===== src/rtl/clock_divider_pkg.sv =====
// Shared constants and helpers for the multi-channel clock divider.
// Mode encodings and the channel-select width used by the top-level decode.
package clock_divider_pkg;

  localparam logic MODE_TOGGLE = 1'b0;
  localparam logic MODE_PULSE  = 1'b1;

  // Width of a channel index; a single channel still gets a 1-bit select.
  function automatic int ch_w(input int n);
    return (n <= 2) ? 1 : $clog2(n);
  endfunction

endpackage


===== src/rtl/clock_divider_channel.sv =====
// One divider channel: counter, active/shadow divisor pair, and registered
// slow-clock, tick and pending outputs.
module clock_divider_channel
  import clock_divider_pkg::*;
#(
  parameter int          CNT_W     = 24,
  parameter int unsigned DIV_RESET = 10000000
) (
  input  logic             clk,
  input  logic             reset,
  input  logic             enable,
  input  logic             mode,
  input  logic             load,
  input  logic [CNT_W-1:0] load_data,
  input  logic             sync_restart,
  output logic             slw_clk,
  output logic             tick,
  output logic             pending
);

  localparam logic [CNT_W-1:0] DIV_INIT = CNT_W'(DIV_RESET);

  logic [CNT_W-1:0] cnt;
  logic [CNT_W-1:0] div_active;
  logic [CNT_W-1:0] div_shadow;
  logic             wrap;

  // >= rather than == so a held count left above a smaller divisor
  // (applied while disabled) still wraps on the next enabled edge.
  assign wrap = enable && (cnt >= div_active);

  always_ff @(posedge clk) begin
    if (reset) begin
      cnt        <= '0;
      div_active <= DIV_INIT;
      div_shadow <= DIV_INIT;
      slw_clk    <= 1'b0;
      tick       <= 1'b0;
      pending    <= 1'b0;
    end else if (sync_restart) begin
      cnt     <= '0;
      slw_clk <= 1'b0;
      tick    <= 1'b0;
      pending <= 1'b0;
      if (load) begin
        div_active <= load_data;
        div_shadow <= load_data;
      end else if (pending) begin
        div_active <= div_shadow;
      end
    end else begin
      if (enable) begin
        if (wrap) begin
          cnt     <= '0;
          tick    <= 1'b1;
          slw_clk <= (mode == MODE_TOGGLE) ? ~slw_clk : 1'b0;
        end else begin
          cnt  <= cnt + CNT_W'(1);
          tick <= 1'b0;
          if (mode == MODE_PULSE) slw_clk <= 1'b0;
        end
      end else begin
        tick <= 1'b0;
        if (mode == MODE_PULSE) slw_clk <= 1'b0;
      end

      // A write on a wrap edge stays pending so the period just started
      // keeps the divisor it began with.
      if (load) begin
        div_shadow <= load_data;
        pending    <= 1'b1;
      end else if (pending && (wrap || !enable)) begin
        div_active <= div_shadow;
        pending    <= 1'b0;
      end
    end
  end

endmodule


===== src/rtl/multi_clock_divider.sv =====
// N-channel programmable clock divider: decodes divisor writes to one
// channel and fans the phase-align strobe out to every channel.
module multi_clock_divider
  import clock_divider_pkg::*;
#(
  parameter int          NUM_CH    = 2,
  parameter int          CNT_W     = 24,
  parameter int unsigned DIV_RESET = 10000000
) (
  input  logic                      clk,
  input  logic                      reset,
  input  logic [NUM_CH-1:0]         enable,
  input  logic [NUM_CH-1:0]         mode,
  input  logic                      load_div,
  input  logic [ch_w(NUM_CH)-1:0]   load_ch,
  input  logic [CNT_W-1:0]          load_data,
  input  logic                      sync_restart,
  output logic [NUM_CH-1:0]         slw_clk,
  output logic [NUM_CH-1:0]         tick,
  output logic [NUM_CH-1:0]         pending
);

  localparam int CH_W = ch_w(NUM_CH);

  logic [NUM_CH-1:0] load_sel;

  // Only indices below NUM_CH are decoded, so out-of-range selects hit nothing.
  always_comb begin
    load_sel = '0;
    for (int i = 0; i < NUM_CH; i++) begin
      load_sel[i] = load_div && (load_ch == CH_W'(i));
    end
  end

  for (genvar i = 0; i < NUM_CH; i++) begin : g_ch
    clock_divider_channel #(
      .CNT_W     (CNT_W),
      .DIV_RESET (DIV_RESET)
    ) u_ch (
      .clk          (clk),
      .reset        (reset),
      .enable       (enable[i]),
      .mode         (mode[i]),
      .load         (load_sel[i]),
      .load_data    (load_data),
      .sync_restart (sync_restart),
      .slw_clk      (slw_clk[i]),
      .tick         (tick[i]),
      .pending      (pending[i])
    );
  end

endmodule

===== config.mk =====
export PLATFORM = ihp-sg13g2
export DESIGN_NAME = multi_clock_divider
export DESIGN_NICKNAME = d
export VERILOG_FILES = /design/src/rtl/clock_divider_pkg.sv /design/src/rtl/clock_divider_channel.sv /design/src/rtl/multi_clock_divider.sv
export SDC_FILE = /design/constraint.sdc
export NUM_CORES = 1
export LEC_CHECK = 0
export ABC_AREA = 1
export ABC_CLOCK_PERIOD_IN_PS = 1850
export BUFFER_PORTS_ARGS = -buffer_cell sg13g2_buf_1
export CORE_ASPECT_RATIO = 1.25
export CORE_MARGIN = 20
export CORE_UTILIZATION = 25
export DETAILED_ROUTE_END_ITERATION = 12
export PLACE_DENSITY_LB_ADDON = 0.05
export SLEW_MARGIN = 20
export SYNTH_ARGS = -nofsm -noshare
export SYNTH_HDL_FRONTEND = slang
export SYNTH_HIERARCHICAL = 1
export SYNTH_SLANG_ARGS = --single-unit

===== constraint.sdc =====
create_clock -name clk -period 1.85 [get_ports clk]
set_clock_uncertainty 0.2 [all_clocks]
set_input_delay 0.37 -clock clk [delete_from_list [all_inputs] [get_ports clk]]
set_output_delay 0.37 -clock clk [all_outputs]
set_load 0.005 [all_outputs]

==> results of run 1 <==
-- synth_stat cells --
cell	count
a21oi_1	82
a21oi_2	1
a221oi_1	1
a22oi_1	18
and2_1	3
and3_1	2
buf_1	36
buf_2	8
buf_4	4
buf_8	3
dfrbpq_1	150
inv_1	149
inv_2	14
inv_4	3
nand2_1	185
nand2_2	17
nand2b_1	9
nand2b_2	1
nand3_1	74
nand3b_1	3
nand4_1	9
nor2_1	99
nor2_2	8
nor2b_1	35
nor2b_2	3
nor3_1	47
nor3_2	3
nor4_1	2
nor4_2	3
o21ai_1	96
tiehi	2
xnor2_1	6
xor2_1	4
-- state kept, by name, summed over array words and instances, names as in the netlist --
register              flops
g_ch.u_ch/cnt            48
g_ch.u_ch/div_active     48
g_ch.u_ch/div_shadow     48
g_ch.u_ch/pending         2
g_ch.u_ch/slw_clk         2
g_ch.u_ch/tick            2
-- metal layers --
layer / wire (um) / vias up / global-route usage [%]
Metal1: - / 4104 / -
Metal2: 20000 / 3046 / 14.6
Metal3: 12300 / 48 / 7.74
Metal4: 296 / 0 / 0
Metal5: 0 / - / 0
-- where the power goes --
part | switching, mW | internal [mW] | total (mW)
logic | 0.357 | 0.223 | 0.580
clock network | 1.20 | 2.58 | 3.78
registers | 0.0465 | 4.50 | 4.54
-- what timing repair did --
action / in CTS / in global routing
pin swaps: 0 / 23
hold buffers: 2 / 0
setup buffers: 1 / 27
endpoints found under the hold margin: 2 / 0
setup endpoints to repair: 13 / 77
gates resized for setup: 3 / 69
-- stage by stage --
stage               hold slack (ns)  cells  setup WS, ns
floorplan                    0.0697   1228         0.223
global placement             0.0841   1336       -0.0184
detailed placement           0.0860   1336       -0.0238
CTS                          0.0274   1397       0.00825
global route                 0.0429   1424       -0.0624
finish                       0.0620   1424        0.0772
-- path summary, 6_finish.rpt --
kind,from,end,slack [ns],cells past startpoint
hold reg to reg,g_ch[0].u_ch/div_shadow[7],g_ch[0].u_ch/div_shadow[7],0.09,2
hold / removal,load_data[13],g_ch[0].u_ch/div_shadow[13],0.06,3
setup reg to reg,g_ch[1].u_ch/cnt[2],g_ch[1].u_ch/cnt[23],0.08,15
setup / recovery,g_ch[1].u_ch/cnt[2],g_ch[1].u_ch/cnt[23],0.08,15
-- layout make-up --
type	instances	area, um2
tie cells	150	1090
clock inverters	10	54.4
clock buffers	49	1500
inverters	166	954
flip-flops and latches	150	7370
repair buffers	188	1710
fillers	4047	39600
multi-input cells	711	6360
-- tightest hold or removal path: stages --
cell	delay, ns
buf_1	0.10
o21ai_1	0.10
a21oi_1	0.03
-- logic make-up (layout without fill, tap and decap cells) --
family,Yosys count,after routing,share of synthesized area (%)
DFF,150,150,49.1
other,2,150,0.0970
and+or+nand+nor,503,503,28.1
xor gates and xnor gates,10,10,0.970
buffers and inverters,217,413,9.41
AOI/OAI and AO/OA,198,198,12.3
==> metrics.md, run 1 <==
| Metric | Value |
|---|---|
| Outcome | complete, but fails checks |
| Failing checks | fanout limit |
| Crit path DAT | 1.83 ns |
| Initial antenna violation count | 0 |
| PwrDens | roughly 470 nW/um2 |
| Setup Viol. Count Final | 0 |
| Post-route core utilization | 32.5% |
| Synthesized flop and latch total | 150 |
| Routed vias | about 7.2k |
| Final Slew Violations | 0 |
| Max transition margin | 90.7% |
| Std-Cell Core Area | 58600 um2 |
| Max FO, Critical Path | 4 |
| IO Pins | 39 |
| Cts bufs inserted | 49 |
| Critical path's top delay family | simple AND/OR/NAND/NOR gates |
| WL per Instance | 22.8 um |
| PortBufs | 38 |
| 1st-iter DRT viols | about 240 |
| Well-Tap Cells | 0 |
| Rows | 71 |
| Total congestion overflow | 0 |
| WP buf/inv | 4 |
| Total wire length | 32500 um |
| Pre-antenna DRT Iters | 4 |
| Slowest-stage cell, CP | dfrbpq_2 |
| H-tree depth | 5 |
| Die width | about 260 um |
| Most common cell after layout, fill and taps aside | nand2_1 |
| Area added between synthesis and finish | 27.2% |
| Syn. warnings | 5 |
| Die ar. | 81100 um2 |
| Largest net degree at the start of global routing | 17 |
| Global Route Usage Sum | under 10% |
| Distinct cells, synth | 33 |
| Maxcap violations | 0 |
| Least-Margin Pin Slew | ~0.23 ns |
| TritonCTS clock tree | built |
| CTS Buffer Depth | 3 |
| Initial Util | about a quarter |
| Nets | around 1.4k |
| Crit-path max cell delay | 0.21 ns |
| Chip height | 314 um |
| Largest area contributor in the netlist | dfrbpq_1 |
| TNS Setup | 0 ns |
| Fin area | 19000 um2 |
| Worst-path clk slew | 0.03 ns |
| Hold Vio Cnt, Final | 0 |
| Max-fanout violation count | 1 |
| Post-DR vias/cell | 5.05 |
| Min Tclk post-route | around 1.8 ns |
| Worst Path Required | 1.90 ns |
| Final Cycle Share | 95.8% |
| Seq/Total Area, Yosys | around 50% |
| Worst setup EP type | flop |
| Share of the synthesized area in the top cell type | 49.1% |
| Placer congestion estimate | 0.457 |
| Cells after Synth | 1080 |
| LEAKAGE | 2540 nW |
| First-pass GRT wire length | 49800 um |
| DRC viols | 0 |
| Root Buffer | buf_8 |
| Antenna Nets Post-Route | 0 |
| Most frequent cells in the layout | 165 x nand2_1, 156 x inv_1, 150 x tiehi |
| CTS sink cnt | 150 |
| Share of layout cells above drive strength 1 | 13.6% |
| Post-Syn Area | ~15000 um2 |
| Dpl hpwl | between 20000 and 30000 um |
| Min-Delay Path Class | in -> reg |
| Peak Freq | between 0.5 and 0.6 GHz |
| Ant diodes | 0 |
| Placed cell area | 17000 um2 |
| Mean area per synthesized cell | around 14 um2 |
| CP Cell Sequence | inv_4 -> nor4_2 -> nand4_1 -> buf_2 -> nor3_2 -> nand2_2 -> nor2_2 -> inv_2 -> nor2_2 -> nand2_2 -> nor2b_2 -> nand2_2 -> inv_2 -> a21oi_1 -> nor2_2 |
| Clock latency at the later pin of the worst-skew pair | 0.38 ns |
| Number of global-route vias before repair | 7399 |
| Top post-synthesis cells by area | dfrbpq_1 49%, nand2_1 9.0%, o21ai_1 5.8%, inv_1 5.4%, a21oi_1 5.0% |
| Startpoint types | flop |
| Power, Total | between 8 and 9 mW |
| RSZ-0062 raised after global routing | yes |
| VDD IR max | between 20 and 25 mV |
| WS Path Type | reg -> reg |
No activity file was read; power rests on OpenSTA's default activity.
==> run 2, diff against run 1 <==
ABC_CLOCK_PERIOD_IN_PS = 2100   (was 1850)
RECOVER_POWER = 25   (was default)
clock period = 2.1 ns   (was 1.85 ns; I/O delays follow)
==> run 2 against run 1 <==
Net effect:
- the flow still finishes with violations (fanout limit)
- die area unchanged
- clock-buffer cell count stayed put
- combinational power is 18% lower
- total power decreased by 12%
- hold slack better by 0.029 ns
- global-route usage barely moved
- cell count shrank 4.0%
- routed wire length shrank 1.7%
- critical path depth is 3 higher
- non-clock buffer count decreased by 57
- cell area shrank 4.2%
- critical path type unchanged
- largest cell class unchanged
==> metrics.md, run 2 (synthesis gave the netlist of run 1 again) <==
| Metric | Value |
|---|---|
| H-tree depth | 5 |
| Worst Path Required | 2.16 ns |
| Power, Total | 7.81 mW |
| Fin area | 18200 um2 |
| Worst flop-to-flop path endpoint | g_ch[1].u_ch/div_active[4] |
| CTS sink cnt | 150 |
| Ant diodes | 0 |
| Pre-antenna DRT Iters | 4 |
| Maxcap violations | 0 |
| Std-Cell Core Area | 58600 um2 |
| Max-fanout violation count | 1 |
| Final Cycle Share | about 89% |
| Worst setup EP type | flop |
| Hold Path Sink | g_ch[1].u_ch/div_shadow[19] |
| Total congestion overflow | 0 |
| Well-Tap Cells | 0 |
| Share of layout cells above drive strength 1 | 9.00% |
| Initial antenna violation count | 0 |
| FF/Latch Area | ~7300 um2 |
| Most frequent cells in the layout | 185 x nand2_1, 159 x inv_1, 150 x dfrbpq_1, 150 x tiehi, 108 x buf_1 |
| Final Slew Violations | 0 |
| Outcome | complete, but fails checks |
| Worst hold start | g_ch[1].u_ch/div_shadow[19] |
| LEAKAGE | between 2000 and 3000 nW |
| Post-DR vias/cell | 5.19 |
| VDD IR max | approximately 8.6 mV |
| Initial Util | between 20% and 30% |
| Die ar. | 81100 um2 |
| Die width | 259 um |
| PwrDens | 428 nW/um2 |
| Largest regs | g_ch.u_ch/cnt: 48 flops, g_ch.u_ch/div_active: 48 flops, g_ch.u_ch/div_shadow: 48 flops |
| Routed vias | just over 7k |
| CTS Buffer Depth | 3 |
| Cts bufs inserted | 49 |
| Root Buffer | buf_8 |
| R2R Setup Slk | 0.23 ns |
| Rows | 71 |
| PortBufs | 38 |
| Worst R2R Path Depth | 18 |
| Chip height | 314 um |
| RSZ-0062 raised after global routing | no |
| Setup Viol. Count Final | 0 |
| Startpoint types | flop |
| Dpl hpwl | 25500 um |
| Number of global-route vias before repair | 7408 |
| Peak Freq | ~0.53 GHz |
| Global Route Usage Sum | under 10% |
| Largest net degree at the start of global routing | 17 |
| Placer congestion estimate | 0.457 |
| Placed cell area | 16600 um2 |
| TritonCTS clock tree | built |
| DRC viols | 0 |
| Min-Delay Path Class | reg -> reg |
| Least-Margin Pin Slew | roughly 0.3 ns |
| FILL cells | 4046 |
| TNS Setup | 0 ns |
| Crit path DAT | 1.93 ns |
| Antenna Nets Post-Route | 0 |
| Hold Crit Depth | 2 |
| First-pass GRT wire length | between 50000 and 60000 um |
| WL per Instance | approximately 23 um |
| WS Path Type | reg -> reg |
| Most common cell after layout, fill and taps aside | nand2_1 |
| Max FO, Critical Path | 8 |
| Total wire length | 32000 um |
| Worst r2r src | g_ch[1].u_ch/cnt[2] |
| Worst-path clk slew | 0.03 ns |
| Max transition margin | between 80% and 90% |
| Nets | 1392 |
| Failing checks | fanout limit |
| Clock latency at the later pin of the worst-skew pair | 0.38 ns |
| Area added between synthesis and finish | 21.9% |
| IO Pins | 39 |
| 1st-iter DRT viols | 294 |
| Min Tclk post-route | between 1.5 and 2 ns |
| Multi-input gate area | 6200 um2 |
| Hold Vio Cnt, Final | 0 |
[run 2: cell types whose count changed in the layout (fill, tap and decap cells not counted), moves of 3 or more]
cell / delta
dfrbpq_2: -10
buf_1: -39
inv_1: +3
nand2_2: -20
buf_8: -11
nor2b_2: -5
buf_2: -6
nor2_2: -9
nand2_1: +20
nor2b_1: +5
nor2_1: +9
dfrbpq_1: +10
[run 2: final cells by class]
cell class | count | share of cell area [%]
flip-flops and latches | 150 | 40.3
multi-input cells | 711 | 34.0
clock buffers | 49 | 8.25
repair buffers | 131 | 6.02
tie cells | 150 | 5.97
inverters | 166 | 5.18
clock inverters | 10 | 0.298
[run 2: metal layers]
layer / wire, um / part of all wire [%] / track usage (%) / vias up
Metal5: 0 / 0 / 0 / -
Metal4: 316 / 0.99 / 0 / 0
Metal3: 12000 / 38 / 7.77 / 31
Metal2: 19600 / 61 / 14.6 / 3056
Metal1: - / - / - / 4005
[run 2: power by group]
part | internal, mW | switching, mW
combinational | 0.172 | 0.304
sequential | 3.96 | 0.0400
clock | 2.27 | 1.06
total | 6.41 | 1.40
[run 2: repair_timing]
action                                  4_1_cts  5_1_grt
endpoints found under the setup margin        0       30
resized for setup                             0        7
setup buffers                                 0        0
endpoints found under the hold margin         2        0
hold buffers                                  2        0
[run 2: worst max-delay path: stages (launching register included)]
cell	delay [ns]
dfrbpq_1	0.24
xor2_1	0.13
nor2_1	0.04
nand2_1	0.04
nand2_1	0.05
nand2_1	0.03
nand2_1	0.07
nand2_1	0.05
nand2_1	0.07
nand2_1	0.04
nand2_1	0.05
nand2_1	0.05
nand3_1	0.11
nand2_2	0.06
buf_1	0.14
buf_1	0.19
nand3_1	0.11
nand2_1	0.05
nor2b_1	0.04
[run 2: metrics by stage]
step	worst slack [ns]	hold WS [ns]	instances	utilization [%]
CTS	0.0497	0.0814	1367	31.1
detailed placement	0.0637	0.0873	1306	28.4
floorplan	0.423	0.0697	1228	-
global placement	0.0884	0.0845	1306	28.4
global route	0.000844	0.0852	1367	31.1
finish	0.226	0.0908	1367	31.1
[run 2: worst max-delay path by stage]
stage | start | endpoint | slack, ns | depth (start not counted)
6_report | g_ch[1].u_ch/cnt[2] | g_ch[1].u_ch/div_active[4] | 0.23 | 18
3_3_place_gp | g_ch[0].u_ch/cnt[0] | g_ch[0].u_ch/div_active[18] | 0.09 | 20
3_5_place_dp | g_ch[0].u_ch/cnt[0] | g_ch[0].u_ch/div_active[9] | 0.06 | 19
2_1_floorplan | enable[0] | g_ch[0].u_ch/cnt[22] | 0.42 | 9
4_1_cts | g_ch[0].u_ch/cnt[0] | g_ch[0].u_ch/div_active[5] | 0.05 | 20
5_1_grt | g_ch[1].u_ch/cnt[2] | g_ch[1].u_ch/div_active[4] | 0.0008 | 18
==> run 3, diff against run 2 <==
ABC_AREA = default   (was 1)
==> run 3 against run 2 <==
Net effect:
- the flow still finishes with violations (fanout limit)
- cell count decreased by 2.6%
- maximum frequency is 1.4% lower
- largest cell class is now multi-input combinational cells
- routed wire length grew 11%
- critical path type unchanged
- critical endpoint is now g_ch[0].u_ch/div_active[8]
- critical path depth fell by 8
- non-clock buffer count increased by 28
- sequential power down 2%
- cell area up 10%
- setup slack worse by 0.027 ns
- synthesized area rose by 7.8%
- clock power grew 39%
==> metrics.md, run 3 <==
| Metric | Value |
|---|---|
| WP buf/inv | 2 |
| Distinct cells, synth | 36 |
| Crit-path max cell delay | about 0.20 ns |
| Seq/Total Area, Yosys | 45.6% |
| WL per Instance | 26.8 um |
| Largest regs | g_ch.u_ch/cnt: 48 flops, g_ch.u_ch/div_active: 48 flops, g_ch.u_ch/div_shadow: 48 flops |
| Crit-path most repeated cell | a221oi_1 |
| Hold Path Sink | g_ch[0].u_ch/slw_clk |
| Startpoint types | flop |
| Antenna Nets Post-Route | 0 |
| WS Path Type | reg -> reg |
| Max FO, Critical Path | 8 |
| Worst r2r src | g_ch[0].u_ch/cnt[18] |
| Total wire length | around 36000 um |
| Die width | 267 um |
| PwrDens | 449 nW/um2 |
| Power, Total | roughly 9 mW |
| Routed vias | between 7k and 8k |
| Share of the synthesized area in the top cell type | 45.6% |
| 1st-iter DRT viols | 251 |
| Slowest-stage cell, CP | dfrbpq_1 |
| Max transition margin | 82.7% |
| Top post-synthesis cells by area | dfrbpq_1 46%, mux2_1 7.3%, nand2_1 4.7%, nand2b_1 4.4%, o21ai_1 4.0% |
| Min-Delay Path Class | in -> reg |
| IO Pins | 39 |
| Final Cycle Share | 90.5% |
| Area added between synthesis and finish | 24.8% |
| Synthesized flop and latch total | 150 |
| Final Slew Violations | 0 |
| Worst hold start | mode[0] |
| Outcome | complete, but fails checks |
| Syn. warnings | 5 |
| Setup Viol. Count Final | 0 |
| R2R Setup Slk | 0.20 ns |
| Pre-antenna DRT Iters | 4 |
| Fin cells | 1331 |
| Least-Margin Pin Slew | 0.433 ns |
| Worst setup EP type | flop |
| Worst R2R Path Depth | 10 |
| First-pass GRT wire length | 54300 um |
| Placer congestion estimate | 0.465 |
| Cells after Synth | 1036 |
| Post-route core utilization | 31.8% |
| VDD IR max | approximately 4.6 mV |
| Die ar. | 86600 um2 |
| Hold Vio Cnt, Final | 0 |
| Post-Place Cells | 1272 |
| Global Route Usage Sum | under 10% |
| Dpl hpwl | 27900 um |
| Rows | 74 |
| CTS sink cnt | 150 |
| Most frequent cells in the layout | 150 x dfrbpq_1, 150 x tiehi, 136 x buf_1 |
| CTS Buffer Depth | 3 |
| Worst Path Required | 2.07 ns |
| Initial antenna violation count | 0 |
| Std-Cell Core Area | around 63000 um2 |
| Largest area contributor in the netlist | dfrbpq_1 |
| Number of global-route vias before repair | 7675 |
| Synth cell count leaders | 150 x dfrbpq_1, 104 x nand2_1, 78 x nand2b_1 |
| Min Tclk post-route | between 1.5 and 2 ns |
| Cts hold-fix bufs | 0 |
| FILL cells | 4263 |
| Share of layout cells above drive strength 1 | 5.94% |
| Hold Crit Depth | 3 |
| Mean area per synthesized cell | around 16 um2 |
| Cts bufs inserted | between 40 and 50 |
| Initial Util | 25.5% |
| RSZ-0062 raised after global routing | no |
| Fin worst setup slack | ~0.2 ns |
| Root Buffer | buf_16 |
| Crit path DAT | between 1.5 and 2 ns |
| GR Util Metal3 | 7.96% |
| CTS resizes | 0 |
| Chip height | 324 um |
| TritonCTS clock tree | built |
| CP Cell Sequence | nand2b_1 -> nor2b_1 -> a221oi_1 -> or3_1 -> nand3_1 -> a221oi_1 -> a21o_1 -> buf_8 -> buf_1 -> mux2_1 |
| Pre-CTS setup slack | 0.0865 ns |
| Worst hold slack | 0.0946 ns |
| Post-Syn Area | 16100 um2 |
| Maxcap violations | 0 |
| LEAKAGE | 2790 nW |
| Clock latency at the later pin of the worst-skew pair | between 0.2 and 0.3 ns |
| Failing checks | fanout limit |
| TNS Setup | 0 ns |
| Ant diodes | 0 |
| PortBufs | 38 |
| Fin area | a little over 20000 um2 |
| Largest net degree at the start of global routing | 17 |
| Critical path's top delay family | compound AO/OA/AOI/OAI gates |
| DRC viols | 0 |
| Max-fanout violation count | 1 |
| Top Usage Layer GRT | Metal2 |
| Worst flop-to-flop path endpoint | g_ch[0].u_ch/div_active[8] |
| Metal4 Track Usage GR | 0.0455% |
| Worst-path clk slew | 0.02 ns |
| Post-synth top flop | dfrbpq_1 |
| Placed cell area | approximately 18000 um2 |
| Nets | 1356 |
| Peak Freq | 0.526 GHz |
| Post-CTS Setup Repair Bufs | 0 |
| Well-Tap Cells | 0 |
| H-tree depth | 5 |
| Routing usage on Metal2 | 15.3% |
| Total congestion overflow | 0 |
| Post-DR vias/cell | 5.49 |
| Count leader, synth | dfrbpq_1 |
==> run 3: cell type report <==
class	count	area, um2	area share (%)
multi-input combinational	778	7910	39.3
inverter	35	191	0.947
sequential	150	7350	36.5
clock inverter	10	54.4	0.270
timing repair buffer	159	1310	6.51
clock buffer	49	2220	11.0
tie	150	1090	5.41
==> run 3: layer usage <==
layer | vias to the layer above | routed length (um)
Metal1 | 4039 | -
Metal4 | 0 | 418
Metal2 | 3195 | 21400
Metal5 | - | 0
Metal3 | 68 | 13800
==> run 3: cells by family (layout without fill, tap and decap cells) <==
| family | count (synthesis) | in the layout | synth area share [%] |
|---|---|---|---|
| other | 2 | 150 | 0.0900 |
| DFF | 150 | 150 | 45.6 |
| muxes | 65 | 65 | 7.31 |
| AOI/OAI and AO/OA | 176 | 176 | 10.8 |
| and+or+nand+nor | 489 | 489 | 26.6 |
| xor gates and xnor gates | 48 | 48 | 4.32 |
| buffers and inverters | 106 | 253 | 5.39 |
==> run 3: worst max-delay path by stage <==
stage	start	endpoint	depth (start not counted)
2_1_floorplan	enable[0]	g_ch[0].u_ch/cnt[23]	11
3_3_place_gp	g_ch[1].u_ch/cnt[7]	g_ch[1].u_ch/div_active[5]	11
3_5_place_dp	enable[0]	g_ch[0].u_ch/cnt[23]	9
4_1_cts	g_ch[1].u_ch/cnt[7]	g_ch[1].u_ch/div_active[5]	11
5_1_grt	g_ch[0].u_ch/cnt[15]	g_ch[0].u_ch/cnt[16]	11
6_report	g_ch[0].u_ch/cnt[18]	g_ch[0].u_ch/div_active[8]	10
==> run 3: worst register-to-register path, delay by kind of cell, from the launching register on <==
kind / cells / stage delay, ns
AO/OA/AOI/OAI: 3 / 0.51
AND/OR/NAND/NOR: 4 / 0.47
buffers and inverters: 2 / 0.23
flip-flops: 1 / 0.20
multiplexers: 1 / 0.17
==> run 3: where the power goes <==
part	switching, mW	internal, mW
logic	0.254	0.196
registers	0.0415	3.90
clock network	1.25	3.39
total	1.55	7.48
